The PDK used here is ASAP7 with modified .lib files: the timing, capacitance and power values were changed, while the .lef, .gds and wire RC files are unchanged. All results below are for the modified .lib, and differ from what the original PDK gives.

**config.mk**
```make
export PLATFORM = asap7
export DESIGN_NAME = imm_extend_pipe
export DESIGN_NICKNAME = d
export VERILOG_FILES = /design/src/rtl/imm_extend_pipe.sv
export SDC_FILE = /design/constraint.sdc
export NUM_CORES = 1
export LEC_CHECK = 0
export BUFFER_PORTS_ARGS = -buffer_cell BUFx4_ASAP7_75t_R
export CORE_ASPECT_RATIO = 1.4
export CORE_UTILIZATION = 35
export CORNER = WC
export DETAILED_ROUTE_END_ITERATION = 8
export PLACE_DENSITY = 0.69
export SETUP_SLACK_MARGIN = 5.0
export SYNTH_ARGS = -nofsm -noshare
export SYNTH_HDL_FRONTEND = slang
export SYNTH_SLANG_ARGS = --single-unit
export WC_NLDM_LIB_FILES = /design/modified/asap7sc7p5t_AO_RVT_SS_nldm_211120.lib /design/modified/asap7sc7p5t_INVBUF_RVT_SS_nldm_220122.lib /design/modified/asap7sc7p5t_OA_RVT_SS_nldm_211120.lib /design/modified/asap7sc7p5t_SIMPLE_RVT_SS_nldm_211120.lib /design/modified/asap7sc7p5t_SEQ_RVT_SS_nldm_220123.lib
```
**constraint.sdc**
```tcl
# times in ps, capacitances in fF
create_clock -name clk -period 625 [get_ports clk]
set_input_delay 62.5 -clock clk [delete_from_list [all_inputs] [get_ports clk]]
set_output_delay 62.5 -clock clk [all_outputs]
set_load 2 [all_outputs]
```
**src/rtl/imm_extend_pipe.sv**
```systemverilog
// Pipelined immediate-extension unit for the MIPS decode/execute boundary.
// Rigid STAGES-deep pipeline carrying the extended operand and a sideband tag.
module imm_extend_pipe #(
    parameter int IN_W   = 16,
    parameter int OUT_W  = 32,
    parameter int STAGES = 1,
    parameter int TAG_W  = 5
) (
    input  logic               clk,
    input  logic               rst,
    input  logic               flush,
    input  logic               in_valid,
    output logic               in_ready,
    input  logic [IN_W-1:0]    in_imm,
    input  logic [1:0]         in_mode,
    input  logic [TAG_W-1:0]   in_tag,
    output logic               out_valid,
    input  logic               out_ready,
    output logic [OUT_W-1:0]   out_data,
    output logic [TAG_W-1:0]   out_tag
);

    localparam logic [1:0] MODE_SIGN   = 2'b00;
    localparam logic [1:0] MODE_ZERO   = 2'b01;
    localparam logic [1:0] MODE_UPPER  = 2'b10;
    localparam logic [1:0] MODE_BRANCH = 2'b11;

    localparam int PAD_W = OUT_W - IN_W;

    logic [OUT_W-1:0] sext;
    logic [OUT_W-1:0] ext_data;
    logic             advance;

    logic [STAGES-1:0] valid_q;
    logic [OUT_W-1:0]  data_q [STAGES];
    logic [TAG_W-1:0]  tag_q  [STAGES];

    assign sext = {{PAD_W{in_imm[IN_W-1]}}, in_imm};

    // NOTE: full case plus a default assignment first keeps this block latch-free.
    always_comb begin
        ext_data = sext;
        case (in_mode)
            MODE_SIGN:   ext_data = sext;
            MODE_ZERO:   ext_data = {{PAD_W{1'b0}}, in_imm};
            MODE_UPPER:  ext_data = {in_imm, {PAD_W{1'b0}}};
            MODE_BRANCH: ext_data = {sext[OUT_W-3:0], 2'b00};
            default:     ext_data = sext;
        endcase
    end

    // The whole pipe moves only when the last slot is empty or being drained.
    assign advance  = !valid_q[STAGES-1] || out_ready;
    assign in_ready = advance;

    // NOTE: state uses non-blocking assignments so every stage samples the
    // pre-edge value of its predecessor; data/tag arrays are reset explicitly
    // because the outputs must read zero after reset, not just be invalid.
    always_ff @(posedge clk) begin
        if (rst) begin
            valid_q <= '0;
            for (int k = 0; k < STAGES; k++) begin
                data_q[k] <= '0;
                tag_q[k]  <= '0;
            end
        end else if (flush) begin
            valid_q <= '0;
        end else if (advance) begin
            valid_q[0] <= in_valid;
            data_q[0]  <= ext_data;
            tag_q[0]   <= in_tag;
            for (int k = 1; k < STAGES; k++) begin
                valid_q[k] <= valid_q[k-1];
                data_q[k]  <= data_q[k-1];
                tag_q[k]   <= tag_q[k-1];
            end
        end
    end

    assign out_valid = valid_q[STAGES-1];
    assign out_data  = data_q[STAGES-1];
    assign out_tag   = tag_q[STAGES-1];

endmodule

```
**asap7_excerpts/config.mk**
```make
# Some lines of asap7/config.mk
# The design's config.mk overrides what is set with ?=.
export DONT_USE_CELLS          = *x1p*_ASAP7* *xp*_ASAP7*
export DONT_USE_CELLS          += SDF* ICG*
export MIN_ROUTING_LAYER       ?= M2
export MIN_CLK_ROUTING_LAYER   ?= M4
export MAX_ROUTING_LAYER       ?= M7
```
**asap7_excerpts/tech.lef**
```lef
# Some lines of asap7/lef/asap7_tech_1x_201209.lef
LAYER M1
  TYPE ROUTING ;
  DIRECTION VERTICAL ;
  PITCH 0.036 ;
  WIDTH 0.018 ;
END M1
LAYER M2
  TYPE ROUTING ;
  DIRECTION HORIZONTAL ;
  WIDTH 0.018 ;
  PITCH 0.045 0.036 ;
END M2
LAYER M3
  TYPE ROUTING ;
  DIRECTION VERTICAL ;
  PITCH 0.036 ;
  WIDTH 0.018 ;
END M3
LAYER M4
  TYPE ROUTING ;
  DIRECTION HORIZONTAL ;
  PITCH 0.048 ;
  WIDTH 0.024 ;
END M4
LAYER M5
  TYPE ROUTING ;
  DIRECTION VERTICAL ;
  PITCH 0.048 ;
  WIDTH 0.024 ;
END M5
LAYER M6
  TYPE ROUTING ;
  DIRECTION HORIZONTAL ;
  PITCH 0.064 ;
  WIDTH 0.032 ;
END M6
LAYER M7
  TYPE ROUTING ;
  DIRECTION VERTICAL ;
  PITCH 0.064 ;
  WIDTH 0.032 ;
  TYPE ROUTING ;
  DIRECTION VERTICAL ;
END M7
# Some lines of asap7/lef/asap7sc7p5t_28_R_1x_220121a.lef
SITE asap7sc7p5t
  CLASS CORE ;
  SIZE 0.054 BY 0.270 ;
END asap7sc7p5t
```
**asap7_excerpts/setRC.tcl**
```tcl
# Some lines of asap7/setRC.tcl
# kohm/um and fF/um, for estimates until the routed wires are extracted.
set_layer_rc -layer M2 -resistance 4.62311E-02 -capacitance 1.84542E-01
set_layer_rc -layer M3 -resistance 3.63251E-02 -capacitance 1.53955E-01
set_layer_rc -layer M4 -resistance 2.03083E-02 -capacitance 1.89434E-01
set_layer_rc -layer M5 -resistance 1.93005E-02 -capacitance 1.71593E-01
set_layer_rc -layer M6 -resistance 1.18619E-02 -capacitance 1.76146E-01
set_layer_rc -layer M7 -resistance 1.25311E-02 -capacitance 1.47030E-01
set_wire_rc -signal -resistance 3.23151E-02 -capacitance 1.73323E-01
set_wire_rc -clock -resistance 5.13971E-02 -capacitance 1.44549E-01
```
**asap7_excerpts/modified/cells.lib**
```liberty
/* modified .lib: these are not the original PDK's values */
/* Excerpt of the modified library that the flow read. It holds, for a selection of cell families,
   the type with the most instances after synthesis (run 1). It also covers part of the worst setup
   path after synthesis (run 1). Some of that path's arcs have their delay table, with only the
   index points near the path's slews and loads. Where several tables fit an arc's edges, the
   slowest sets its delay; tables that set no delay on this path are left out. Further tables are
   examples, with their first few index points only. All files have the units and conditions of the
   first. Everything else is left out. */
/* /design/modified/asap7sc7p5t_AO_RVT_SS_nldm_211120.lib (modified) */
library (asap7sc7p5t_AO_RVT_SS_nldm_211120) {
  delay_model : table_lookup;
  capacitive_load_unit (1,ff);
  leakage_power_unit : "1pW";
  time_unit : "1ps";
  voltage_unit : "1V";
  input_threshold_pct_fall : 50;
  input_threshold_pct_rise : 50;
  nom_voltage : 0.63;
  output_threshold_pct_fall : 50;
  output_threshold_pct_rise : 50;
  slew_lower_threshold_pct_fall : 10;
  slew_lower_threshold_pct_rise : 10;
  slew_upper_threshold_pct_fall : 90;
  slew_upper_threshold_pct_rise : 90;
  lu_table_template (delay_template_7x7_x1) {
    variable_1 : input_net_transition;
    variable_2 : total_output_net_capacitance;
  }
  power_lut_template (power_template_7x7_x1) {
    variable_1 : input_transition_time;
    variable_2 : total_output_net_capacitance;
  }
  cell (AO32x1_ASAP7_75t_R) {
    area : 0.11664;
    leakage_power () {
      value : 2099.48;
    }
    pin (Y) {
      direction : output;
      function : "(A1 * A2 * A3) + (B1 * B2)";
      timing () {
        related_pin : "A1";
        timing_sense : positive_unate;
        timing_type : combinational;
        cell_rise (delay_template_7x7_x1) {
          index_1 ("5, 10");
          index_2 ("0.72, 1.44");
          values ( \
            "19.1303, 22.6072", \
            "19.9351, 23.4209" \
          );
        }
      }
      internal_power () {
        related_pin : "B2";
        when : "(!A1 * !A2 * !A3 * B1)";
        rise_power (power_template_7x7_x1) {
          index_1 ("5, 10, 20");
          index_2 ("0.72, 1.44, 2.88");
          values ( \
            "0.0623091, 0.0642317, 0.0661363", \
            "0.061247, 0.0632497, 0.06517", \
            "0.0598032, 0.0615902, 0.0635203" \
          );
        }
      }
    }
    pin (A1) {
      direction : input;
      capacitance : 0.378252;
    }
    pin (A2) {
      direction : input;
      capacitance : 0.310112;
    }
    pin (A3) {
      direction : input;
      capacitance : 0.349235;
    }
    pin (B1) {
      direction : input;
      capacitance : 0.336468;
    }
    pin (B2) {
      direction : input;
      capacitance : 0.302206;
    }
  }
}
/* /design/modified/asap7sc7p5t_INVBUF_RVT_SS_nldm_220122.lib (modified) */
library (asap7sc7p5t_INVBUF_RVT_SS_nldm_211120) {
  lu_table_template (delay_template_7x7_x1) {
    variable_1 : input_net_transition;
    variable_2 : total_output_net_capacitance;
  }
  power_lut_template (power_template_7x7_x1) {
    variable_1 : input_transition_time;
    variable_2 : total_output_net_capacitance;
  }
  cell (BUFx2_ASAP7_75t_R) {
    area : 0.0729;
    leakage_power () {
      value : 2715.7;
    }
    pin (Y) {
      direction : output;
      function : "A";
      internal_power () {
        related_pin : "A";
        rise_power (power_template_7x7_x1) {
          index_1 ("5, 10");
          index_2 ("1.44, 2.88, 5.76");
          values ( \
            "0.120502, 0.12599, 0.130286", \
            "0.118836, 0.124141, 0.128482" \
          );
        }
      }
    }
    pin (A) {
      direction : input;
      capacitance : 0.47611;
    }
  }
  cell (BUFx6f_ASAP7_75t_R) {
    area : 0.1458;
    pin (Y) {
      direction : output;
      function : "A";
      timing () {
        related_pin : "A";
        timing_sense : positive_unate;
        timing_type : combinational;
        cell_rise (delay_template_7x7_x1) {
          index_1 ("5, 10, 20, 40");
          index_2 ("2.88, 5.76");
          values ( \
            "21.5602, 25.5374", \
            "23.5572, 27.6021", \
            "27.3948, 31.3388", \
            "34.3133, 38.2322" \
          );
        }
        cell_fall (delay_template_7x7_x1) {
          index_1 ("5, 10, 20");
          index_2 ("5.76, 11.52");
          values ( \
            "28.1574, 34.0719", \
            "30.0753, 35.9381", \
            "33.8021, 39.73" \
          );
        }
      }
    }
    pin (A) {
      direction : input;
      capacitance : 1.05209;
    }
  }
  cell (INVx1_ASAP7_75t_R) {
    area : 0.04374;
    leakage_power () {
      value : 968.806;
    }
    pin (Y) {
      direction : output;
      function : "!A";
      timing () {
        related_pin : "A";
        timing_sense : negative_unate;
        timing_type : combinational;
        cell_rise (delay_template_7x7_x1) {
          index_1 ("5, 10");
          index_2 ("0.72, 1.44");
          values ( \
            "9.63795, 14.1846", \
            "11.3543, 15.9323" \
          );
        }
      }
    }
    pin (A) {
      direction : input;
      capacitance : 0.654006;
    }
  }
}
/* /design/modified/asap7sc7p5t_OA_RVT_SS_nldm_211120.lib (modified) */
library (asap7sc7p5t_OA_RVT_SS_nldm_211120) {
  lu_table_template (delay_template_7x7_x1) {
    variable_1 : input_net_transition;
    variable_2 : total_output_net_capacitance;
  }
  cell (OA21x2_ASAP7_75t_R) {
    area : 0.10206;
    leakage_power () {
      value : 2445.77;
    }
    pin (Y) {
      direction : output;
      function : "(A1 * B) + (A2 * B)";
      timing () {
        related_pin : "B";
        timing_sense : positive_unate;
        timing_type : combinational;
        when : "(A1 * !A2)";
        cell_rise (delay_template_7x7_x1) {
          index_1 ("10, 20");
          index_2 ("1.44, 2.88, 5.76");
          values ( \
            "19.6412, 23.1109, 29.1893", \
            "21.1428, 24.6191, 30.6994" \
          );
        }
      }
    }
    pin (A1) {
      direction : input;
      capacitance : 0.589956;
    }
    pin (A2) {
      direction : input;
      capacitance : 0.624363;
    }
    pin (B) {
      direction : input;
      capacitance : 0.611349;
    }
  }
}
/* /design/modified/asap7sc7p5t_SIMPLE_RVT_SS_nldm_211120.lib (modified) */
library (asap7sc7p5t_SIMPLE_RVT_SS_nldm_211120) {
  lu_table_template (delay_template_7x7_x1) {
    variable_1 : input_net_transition;
    variable_2 : total_output_net_capacitance;
  }
  cell (AND3x1_ASAP7_75t_R) {
    area : 0.08748;
    leakage_power () {
      value : 1553.03;
    }
    pin (Y) {
      direction : output;
      function : "(A * B * C)";
    }
    pin (A) {
      direction : input;
      capacitance : 0.543181;
    }
    pin (B) {
      direction : input;
      capacitance : 0.506022;
    }
    pin (C) {
      direction : input;
      capacitance : 0.50524;
    }
  }
  cell (AND4x2_ASAP7_75t_R) {
    area : 0.11664;
    pin (Y) {
      direction : output;
      function : "(A * B * C * D)";
      timing () {
        related_pin : "B";
        timing_sense : positive_unate;
        timing_type : combinational;
        cell_rise (delay_template_7x7_x1) {
          index_1 ("10, 20");
          index_2 ("1.44, 2.88");
          values ( \
            "43.5417, 49.8416", \
            "45.5355, 51.8208" \
          );
        }
      }
    }
    pin (A) {
      direction : input;
      capacitance : 0.546399;
    }
    pin (B) {
      direction : input;
      capacitance : 0.505044;
    }
    pin (C) {
      direction : input;
      capacitance : 0.501451;
    }
    pin (D) {
      direction : input;
      capacitance : 0.518947;
    }
  }
  cell (NAND2x1_ASAP7_75t_R) {
    area : 0.08748;
    leakage_power () {
      value : 1703.23;
    }
    pin (Y) {
      direction : output;
      function : "(!A) + (!B)";
      timing () {
        related_pin : "A";
        timing_sense : negative_unate;
        timing_type : combinational;
        cell_rise (delay_template_7x7_x1) {
          index_1 ("5, 10, 20");
          index_2 ("0.72, 1.44, 2.88");
          values ( \
            "15.2472, 20.0818, 29.5474", \
            "16.9219, 21.7981, 31.303", \
            "20.5254, 25.372, 34.8772" \
          );
        }
      }
    }
    pin (A) {
      direction : input;
      capacitance : 0.934148;
    }
    pin (B) {
      direction : input;
      capacitance : 0.933688;
    }
  }
  cell (NOR2x1_ASAP7_75t_R) {
    area : 0.08748;
    leakage_power () {
      value : 2745.64;
    }
    pin (Y) {
      direction : output;
      function : "(!A * !B)";
    }
    pin (A) {
      direction : input;
      capacitance : 0.799174;
    }
    pin (B) {
      direction : input;
      capacitance : 0.812306;
    }
  }
  cell (NOR2x2_ASAP7_75t_R) {
    area : 0.1458;
    pin (Y) {
      direction : output;
      function : "(!A * !B)";
      timing () {
        related_pin : "A";
        timing_sense : negative_unate;
        timing_type : combinational;
        cell_rise (delay_template_7x7_x1) {
          index_1 ("10, 20");
          index_2 ("1.44, 2.88, 5.76");
          values ( \
            "12.7971, 16.7026, 24.3891", \
            "15.099, 19.0297, 26.7453" \
          );
        }
      }
    }
    pin (A) {
      direction : input;
      capacitance : 1.53861;
    }
    pin (B) {
      direction : input;
      capacitance : 1.63814;
    }
  }
  cell (OR2x2_ASAP7_75t_R) {
    area : 0.08748;
    leakage_power () {
      value : 3018.52;
    }
    pin (Y) {
      direction : output;
      function : "(A) + (B)";
      timing () {
        related_pin : "A";
        timing_sense : positive_unate;
        timing_type : combinational;
        cell_rise (delay_template_7x7_x1) {
          index_1 ("10, 20");
          index_2 ("1.44, 2.88");
          values ( \
            "26.4287, 31.4379", \
            "29.8003, 34.7965" \
          );
        }
      }
    }
    pin (A) {
      direction : input;
      capacitance : 0.421;
    }
    pin (B) {
      direction : input;
      capacitance : 0.433271;
    }
  }
}
/* /design/modified/asap7sc7p5t_SEQ_RVT_SS_nldm_220123.lib (modified) */
library (asap7sc7p5t_SEQ_RVT_SS_nldm_220123) {
  lu_table_template (delay_template_7x7) {
    variable_1 : input_net_transition;
    variable_2 : total_output_net_capacitance;
  }
  power_lut_template (passive_power_template_7x1) {
    variable_1 : input_transition_time;
  }
  cell (DFFHQNx1_ASAP7_75t_R) {
    area : 0.2916;
    leakage_power () {
      value : 3431.58;
    }
    pin (QN) {
      direction : output;
      function : "IQN";
      timing () {
        related_pin : "CLK";
        timing_sense : non_unate;
        timing_type : rising_edge;
        cell_rise (delay_template_7x7) {
          index_1 ("5, 10");
          index_2 ("0.72, 1.44");
          values ( \
            "54.4259, 60.4624", \
            "55.8534, 61.8858" \
          );
        }
      }
    }
    pin (CLK) {
      direction : input;
      capacitance : 0.410907;
      internal_power () {
        when : "(!D * !QN)";
        fall_power (passive_power_template_7x1) {
          index_1 ("5, 10");
          values ( \
            "0.374581, 0.372835" \
          );
        }
      }
    }
    pin (D) {
      direction : input;
      capacitance : 0.482748;
    }
    ff (IQN,IQNN) {
      clocked_on : "CLK";
      next_state : "!D";
    }
  }
}
```
# results with the modified .lib
Cells and area after synthesis (run 1), for the excerpt's cell types:

Instances and area
* INVx1: count 40, area 1.750 um^2
* DFFHQNx1: count 38, area 11.081 um^2
* BUFx2: count 25, area 1.822 um^2
* AO32x1: count 23, area 2.683 um^2
* NOR2x1: count 16, area 1.400 um^2
* OR2x2: count 15, area 1.312 um^2
* BUFx6f: count 12, area 1.750 um^2
* OA21x2: count 11, area 1.123 um^2
* AND3x1: count 6, area 0.525 um^2
* NAND2x1: count 2, area 0.175 um^2
* NOR2x2: count 1, area 0.146 um^2
* AND4x2: count 1, area 0.117 um^2
* types not in the excerpt (5): count 25, area 2.887 um^2
* all cells: count 215, area 26.769 um^2

Slew, load and delay along the worst setup path after synthesis (run 1):

OpenSTA, ideal clock, no wires.

* path type: in2reg
* input arrival: 62.5 ps

Arcs
* BUFx6f: arc A->Y, transitions fall->fall, input slew 0.0 ps, output load 7.00 fF, cell delay 27.5 ps
* NOR2x2: arc A->Y, transitions fall->rise, input slew 20.0 ps, output load 1.22 fF, cell delay 14.5 ps
* OA21x2: arc B->Y, transitions rise->rise, input slew 14.2 ps, output load 2.55 fF, cell delay 23.0 ps
* AND4x2: arc B->Y, transitions rise->rise, input slew 16.2 ps, output load 2.71 fF, cell delay 50.3 ps
* BUFx6f: arc A->Y, transitions rise->rise, input slew 30.2 ps, output load 4.14 fF, cell delay 32.6 ps
* OR2x2: arc A->Y, transitions rise->rise, input slew 17.4 ps, output load 1.05 fF, cell delay 27.6 ps
* BUFx6f: arc A->Y, transitions rise->rise, input slew 13.8 ps, output load 0.48 fF, cell delay 21.7 ps

* data arrival time: 259.7 ps
* data required time: 603.7 ps
* slack: 344.0 ps

# results with the modified .lib
==> metrics, run 1 <==
first-pass GRT wire length 813 um; M4 wire length 45 um; Nets about 280; clock latency on the worst-skew pair around 80 ps; Tcrit/Tclk final 0.516; Layout Utilization 0.436; vias in the first global route 1,851; crit-path leading delay family flip-flops; DR top layer M5; Max Freq 3100 MHz; Area Overhead vs Synth 22.8%; IO Port Bufs 66; Sequential Area roughly 11 um2; crit path from out_valid; Max-Cap Viols 0; Die Y 12.3 um; post-DP HPWL ~420 um; CTS Hold Bufs 0; syn nets roughly 240; crit-path cells NOR2x1 > INVx1 > BUFx4; setup violators final 0; CP endpoint kind primary output; Slowest cell on crit path DFFHQNx1; placed cell areas ~32 um2; Final min period about 320 ps; commonest non-fill, non-tap cell in the layout BUFx4; die area ~120 um2; clk buf depth 2; Seq/Total Area, Yosys 0.414; M2 WL 181 um; Clock Skew about 6.5 ps; Routed wire per std cell 1.57 um; DRC Markers 0; Worst-path clk slew approximately 51 ps; Min-Delay Startpoint in_tag[3]; Synth area leaders DFFHQNx1 (41%), AO32x1 (10%), AO221x1 (7.1%); Placement Rows 38; Syn Std Cell Area between 20 and 30 um2; RSZ-0062 raised after global routing no; r2r setup slk 353 ps; M3 WL 249 um; most frequent cells in the layout BUFx4 (66), INVx1 (40), DFFHQNx1 (38); Worst Path Required approximately 560 ps; mean post-synth cell area around 0.12 um2; # IOs 67; P_leak 0.583 uW; Antenna diodes 0; Post-DRT Antenna Nets 0; hold crit path type in2reg; Core Footprint 75.3 um2; layout cell share with drive strength beyond 1 0.433; worst path bufs/invs 2; Worst setup SP type register; TritonCTS Buffers 5; H-tree depth 2; multi-input logic area 10.2 um2; Via density 5.71; final hold violations 0; CTS tree built; relative slew slack 0.738; CP Class reg2out; largest net degree at the start of global routing 34; Pre-antenna DRT Iters 4; final slew viol count 0; setup_tns 0 ps; GRT overflow 0; share of the synthesized area in the top cell type 0.414; die width 9.39 um; Synth Instances 215; Power Density 3260 nW/um2; placer congestion estimate 0.552; Root Driver BUFx2; Least-Margin Pin Slew approximately 84 ps; Fillers 413; total track usage 0.0559; Netlist cell types 17; Routed WL a little over 500 um; violation count after the first detailed-route iteration ~60; Crit path largest cell delay about 79 ps; design area 32.9 um2; Yosys top cell by area DFFHQNx1; Initial Util 0.355; Max IR drop VDD ~740 uV; status finished clean; Seq cells post-synth 38; Worst Path Arrival approximately 260 ps; vias 1,872; YS warnings 1; # Post-CTS Setup Buffers 0; CTS sink count 38; # resized after CTS 0; worst r2r src out_valid; worst-path maximum fanout 6
-- logic make-up after synthesis --
logic type,Yosys count,share of synthesized area
compound gates,51,0.226
buf+inv,79,0.203
flops,38,0.414
simple gates,47,0.157
-- power breakdown --
part	leakage [uW]	switching, uW	internal, uW
combinational	0.454	11.5	14.1
clock	0.0149	16.6	11.6
sequential	0.114	1.87	51.1
-- area by class of cell --
class                      count  area share
timing repair buffer          66       0.205
multi-input combinational     98       0.312
inverter                      42      0.0568
tap                           76      0.0674
sequential                    38       0.337
clock buffer                   8      0.0217
-- registers in the layout (all words and copies together), names as in the netlist --
register,count
out_valid,1
tag_q,5
data_q,32
-- cells in the mapped netlist --
master,n
NOR2x2,1
AO221x1,13
INVx1,40
NOR2x1,16
BUFx2,25
AO32x1,23
AND2x2,5
NAND2x1,2
AND4x2,1
BUFx6f,12
AO21x1,4
AND3x1,6
OR3x1,1
OR2x2,15
INVx2,2
DFFHQNx1,38
OA21x2,11
-- worst paths after layout --
kind	to	depth (start not counted)
worst min register to register	data_q[0][31]	2
worst max register to register	data_q[0][17]	3
worst max-delay path	in_ready	3
worst min-delay path	tag_q[0][3]	2
-- metal layers --
layer,up-vias,track usage
M7,-,0
M6,0,0
M5,0,0.0315
M4,41,0.0223
M3,111,0.114
M2,951,0.106
M1,769,-
-- metrics by stage --
stage	setup slack, ps	hold WS (ps)	cells	total power [uW]
after CTS	300	8.08	328	108
final	302	10.6	328	107
after floorplan	344	69.4	215	73.6
after global placement	285	69.6	320	81.2
after global routing	284	1.53	328	112
after detailed placement	282	70.4	320	81.3
No activity file was read; power rests on OpenSTA's default activity.
==> inputs of run 2 (changes only) <==
Clock period 625 ps to 320 ps, I/O delays scaled along.
# results with the modified .lib
==> metrics, run 2 (synthesized netlist as in run 1, its figures left out) <==
Die Y 12.3 um; Area Overhead vs Synth 30.1%; Worst Path Arrival 266 ps; Post-DRT Antenna Nets 0; setup violators final 0; Initial Util 0.355; number of flip-flops in the largest register 32; combinational power share 0.263; Placement Rows 38; Max-Cap Viols 0; final slew viol count 0; commonest non-fill, non-tap cell in the layout BUFx4; Least-Margin Pin Slew 69.5 ps; relative slew slack 0.783; final hold violations 0; Internal Power 148 uW; total track usage 0.0603; M4 wire length 55 um; Top reg by flops data_q; Pre-antenna DRT Iters 4; most frequent cells in the layout BUFx4 (66), INVx1 (40), DFFHQNx1 (38); M2 WL 186 um; M3 WL 276 um; part of the power in registers 0.498; RSZ-0062 raised after global routing no; post-DP HPWL 440 um; Power Density ~6000 nW/um2; Max Freq 3360 MHz; # IOs 67; crit-path leading delay family flip-flops; CP Class reg2out; Tcrit/Tclk final 0.931; worst-path maximum fanout 6; clock network fraction of total power 0.239; Antenna diodes 0; CTS tree built; Root Driver BUFx2; Via density roughly 5.7; crit-path cells NOR2x1 > INVx1 > BUFx4; Routed wire per std cell between 1.5 and 2 um; Worst setup SP type register; Fillers 403; Sw Ratio 0.286; die width 9.39 um; status finished clean; first-pass GRT wire length 896 um; Core Footprint between 70 and 80 um2; Routed WL 557 um; Slowest cell on crit path DFFHQNx1; violation count after the first detailed-route iteration 48; IO Port Bufs 66; Max IR drop VDD 1530 uV; GRT overflow 0; setup_tns 0 ps; TritonCTS Buffers 5; vias 2,038; CTS sink count 38; clk buf depth 2; placer congestion estimate 0.543; die area 116 um2; H-tree depth 2; Net Switching roughly 59 uW; hold crit path type in2reg; layout cell share with drive strength beyond 1 0.489; Worst-path clk slew 52 ps; P_leak 0.622 uW; Clock Skew 8.10 ps; Hold WS between 7 and 8 ps; # Post-CTS Setup Buffers 0; clock latency on the worst-skew pair approximately 80 ps; Nets a little over 300; largest net degree at the start of global routing 21; Worst Path Required 288 ps; Crit path largest cell delay 81 ps; vias in the first global route around 2k; Final min period 298 ps; CP endpoint kind primary output; DRC Markers 0; worst path bufs/invs 2
## run 2: cell types whose count changed in the layout (fill, tap and decap cells not counted), sizes merged
cell,before,now
BUF,74,101
INV,42,43
## run 2: area by class of cell
class                   count  area (um2)  area share
clock buffers               7       0.554      0.0159
well taps                  76        2.22      0.0636
clock inverters             1      0.0583     0.00167
inverters                  42        1.87      0.0536
multi-input cells          98        10.2       0.294
flip-flops and latches     38        11.1       0.318
repair buffers             94        8.81       0.253
## run 2: worst min-delay path, cell delays in order
cell and delay [ps]:
BUFx2 24, BUFx4 39, AO32x1 17
## run 2: power by group through the flow
stage / sequential, uW / combinational [uW] / clock (uW)
2_1_floorplan: 107 / 36.3 / 0
3_3_place_gp: 107 / 51.1 / 0
3_5_place_dp: 108 / 51.4 / 0
4_1_cts: 104 / 54.4 / 50.8
5_1_grt: 104 / 57.8 / 54.3
6_report: 104 / 54.8 / 49.6
## run 2: path summary, 6_finish.rpt
check	startpoint	endpoint	slack, ps	depth (start not counted)
worst max-delay path	out_valid	in_ready	22	3
worst min-delay path	in_tag[0]	tag_q[0][0]	8	3
worst max register to register	out_valid	data_q[0][19]	72	3
worst min register to register	data_q[0][1]	data_q[0][1]	69	2
## run 2: through the flow
stage               worst slack, ps  utilization  power, uW  std cells  instance area, um2
detailed placement             51.4        0.429        159        322                32.3
global placement               53.2        0.429        159        322                32.3
floorplan                      63.6            -        143        215                26.8
global route                   5.67        0.462        216        356                34.8
finish                         22.0        0.462        208        356                34.8
CTS                            20.8        0.456        209        350                34.4
## run 2: timing repair
action	in CTS	in global routing
hold buffers	20	6
endpoints found under the hold margin	20	12
resized for setup	0	0
endpoints found under the setup margin	0	0
## run 2: routing by layer
metal  share of wire  GRT usage
M7                 0          0
M6                 0          0
M5             0.070     0.0285
M4             0.099     0.0227
M3              0.50      0.123
M2              0.33      0.121
==> inputs of run 3 (changes only) <==
Settings changed: CORE_ASPECT_RATIO 1.4 to 0.5.
Clock period 320 ps to 370 ps, I/O delays scaled along.
# results with the modified .lib
==> metrics, run 3 (synthesized netlist as in run 1, its figures left out) <==
vias slightly below 2k; most frequent cells in the layout BUFx4 (71), INVx1 (40), DFFHQNx1 (38); die width 14.4 um; relative slew slack 0.763; Worst setup SP type register; Root Driver BUFx4; setup violators final 0; Hold WS 6.63 ps; dpl ws 78.4 ps; P_leak approximately 0.6 uW; commonest non-fill, non-tap cell in the layout BUFx4; first-pass GRT wire length just under 900 um; # resized after CTS 0; clock latency on the worst-skew pair a little over 80 ps; GRT overflow 0; H-tree depth 2; Core Footprint between 70 and 80 um2; Routed wire per std cell 1.76 um; worst-path maximum fanout 6; Placed Instances roughly 290; Layout Utilization 0.451; vias in the first global route just under 2k; total track usage 0.0570; Pre-antenna DRT Iters 4; RSZ-0062 raised after global routing no; Max-Cap Viols 0; Max IR drop VDD 1930 uV; Final min period 299 ps; final slew viol count 0; CP Class reg2out; status finished clean; Least-Margin Pin Slew 75.7 ps; Post-DRT Antenna Nets 0; clk buf depth 2; Via density approximately 6.4; largest net degree at the start of global routing 21; CP endpoint kind primary output; Worst Path Arrival between 200 and 300 ps; Initial Util 0.366; layout cell share with drive strength beyond 1 0.462; Area Overhead vs Synth 23.1%; Crit path largest cell delay a little under 80 ps; post-DP HPWL around 430 um; Top reg by flops data_q; CTS sink count 38; violation count after the first detailed-route iteration 46; TritonCTS Buffers 5; die area between 100 and 150 um2; number of flip-flops in the largest register 32; Worst Path Required between 300 and 400 ps; Slowest cell on crit path DFFHQNx1; Die Y a little over 8 um; setup_tns 0 ps; Clock Skew 4.26 ps; Tcrit/Tclk final 0.809; post-route insts no fill 310; Nets between 200 and 300; Placement Rows 22; Power Density between 5000 and 6000 nW/um2; CTS tree built; Final WS setup just over 70 ps; # Post-CTS Setup Buffers 0; # IOs between 60 and 70; Max Freq 3340 MHz; final hold violations 0; Antenna diodes 0; placer congestion estimate 0.549; DRC Markers 0; crit-path cells NOR2x1 > INVx1 > BUFx4; IO Port Bufs 66; hold crit path type in2reg; Routed WL 546 um; Worst-path clk slew 35 ps
## run 3: area by class of cell
type                            instances  area (um2)
Clock buffer                            5       0.510
Clock inverter                          3       0.190
Fill cell                             367        40.2
Inverter                               42        1.87
Multi-Input combinational cell         98        10.2
Sequential cell                        38        11.1
Tap cell                               44        1.28
Timing Repair Buffer                   80        7.77
## run 3: worst max-delay path: cells and delay by family (launching register included)
kind          cells  cell delay (ps)
buf+inv           2               63
flops             1               78
simple gates      1               38
## run 3: per-stage QoR
stage	power (uW)	cell area, um2
after floorplan	124	26.8
after global placement	137	31.3
after detailed placement	137	31.3
after CTS	185	33.0
after global routing	190	33.0
final	184	33.0
## run 3: worst paths after layout
check	depth (start not counted)	slack [ps]	end	from
worst min-delay path	3	7	data_q[0][31]	in_mode[0]
worst max-delay path	3	71	in_ready	out_valid
worst max register to register	3	125	data_q[0][22]	out_valid
worst min register to register	2	68	data_q[0][1]	data_q[0][1]
## run 3: report_power, final
part           leakage (uW)  internal (uW)  switching [uW]
combinational         0.475           25.1            20.1
sequential            0.114           86.7            3.25
clock                0.0153           18.8            29.5
## run 3: routing by layer
metal / part of all wire / up-vias / wire length [um] / global-route usage
M7: 0 / - / 0 / 0
M6: 0 / 0 / 0 / 0
M3: 0.45 / 135 / 246 / 0.103
M4: 0.073 / 61 / 40 / 0.0169
M2: 0.37 / 985 / 201 / 0.122
M1: - / 797 / - / -
M5: 0.11 / 0 / 58 / 0.0401
## run 3: repair_timing
item / 4_1_cts / 5_1_grt
setup endpoints to repair: 0 / 0
hold buffers: 13 / 0
endpoints found under the hold margin: 14 / 0
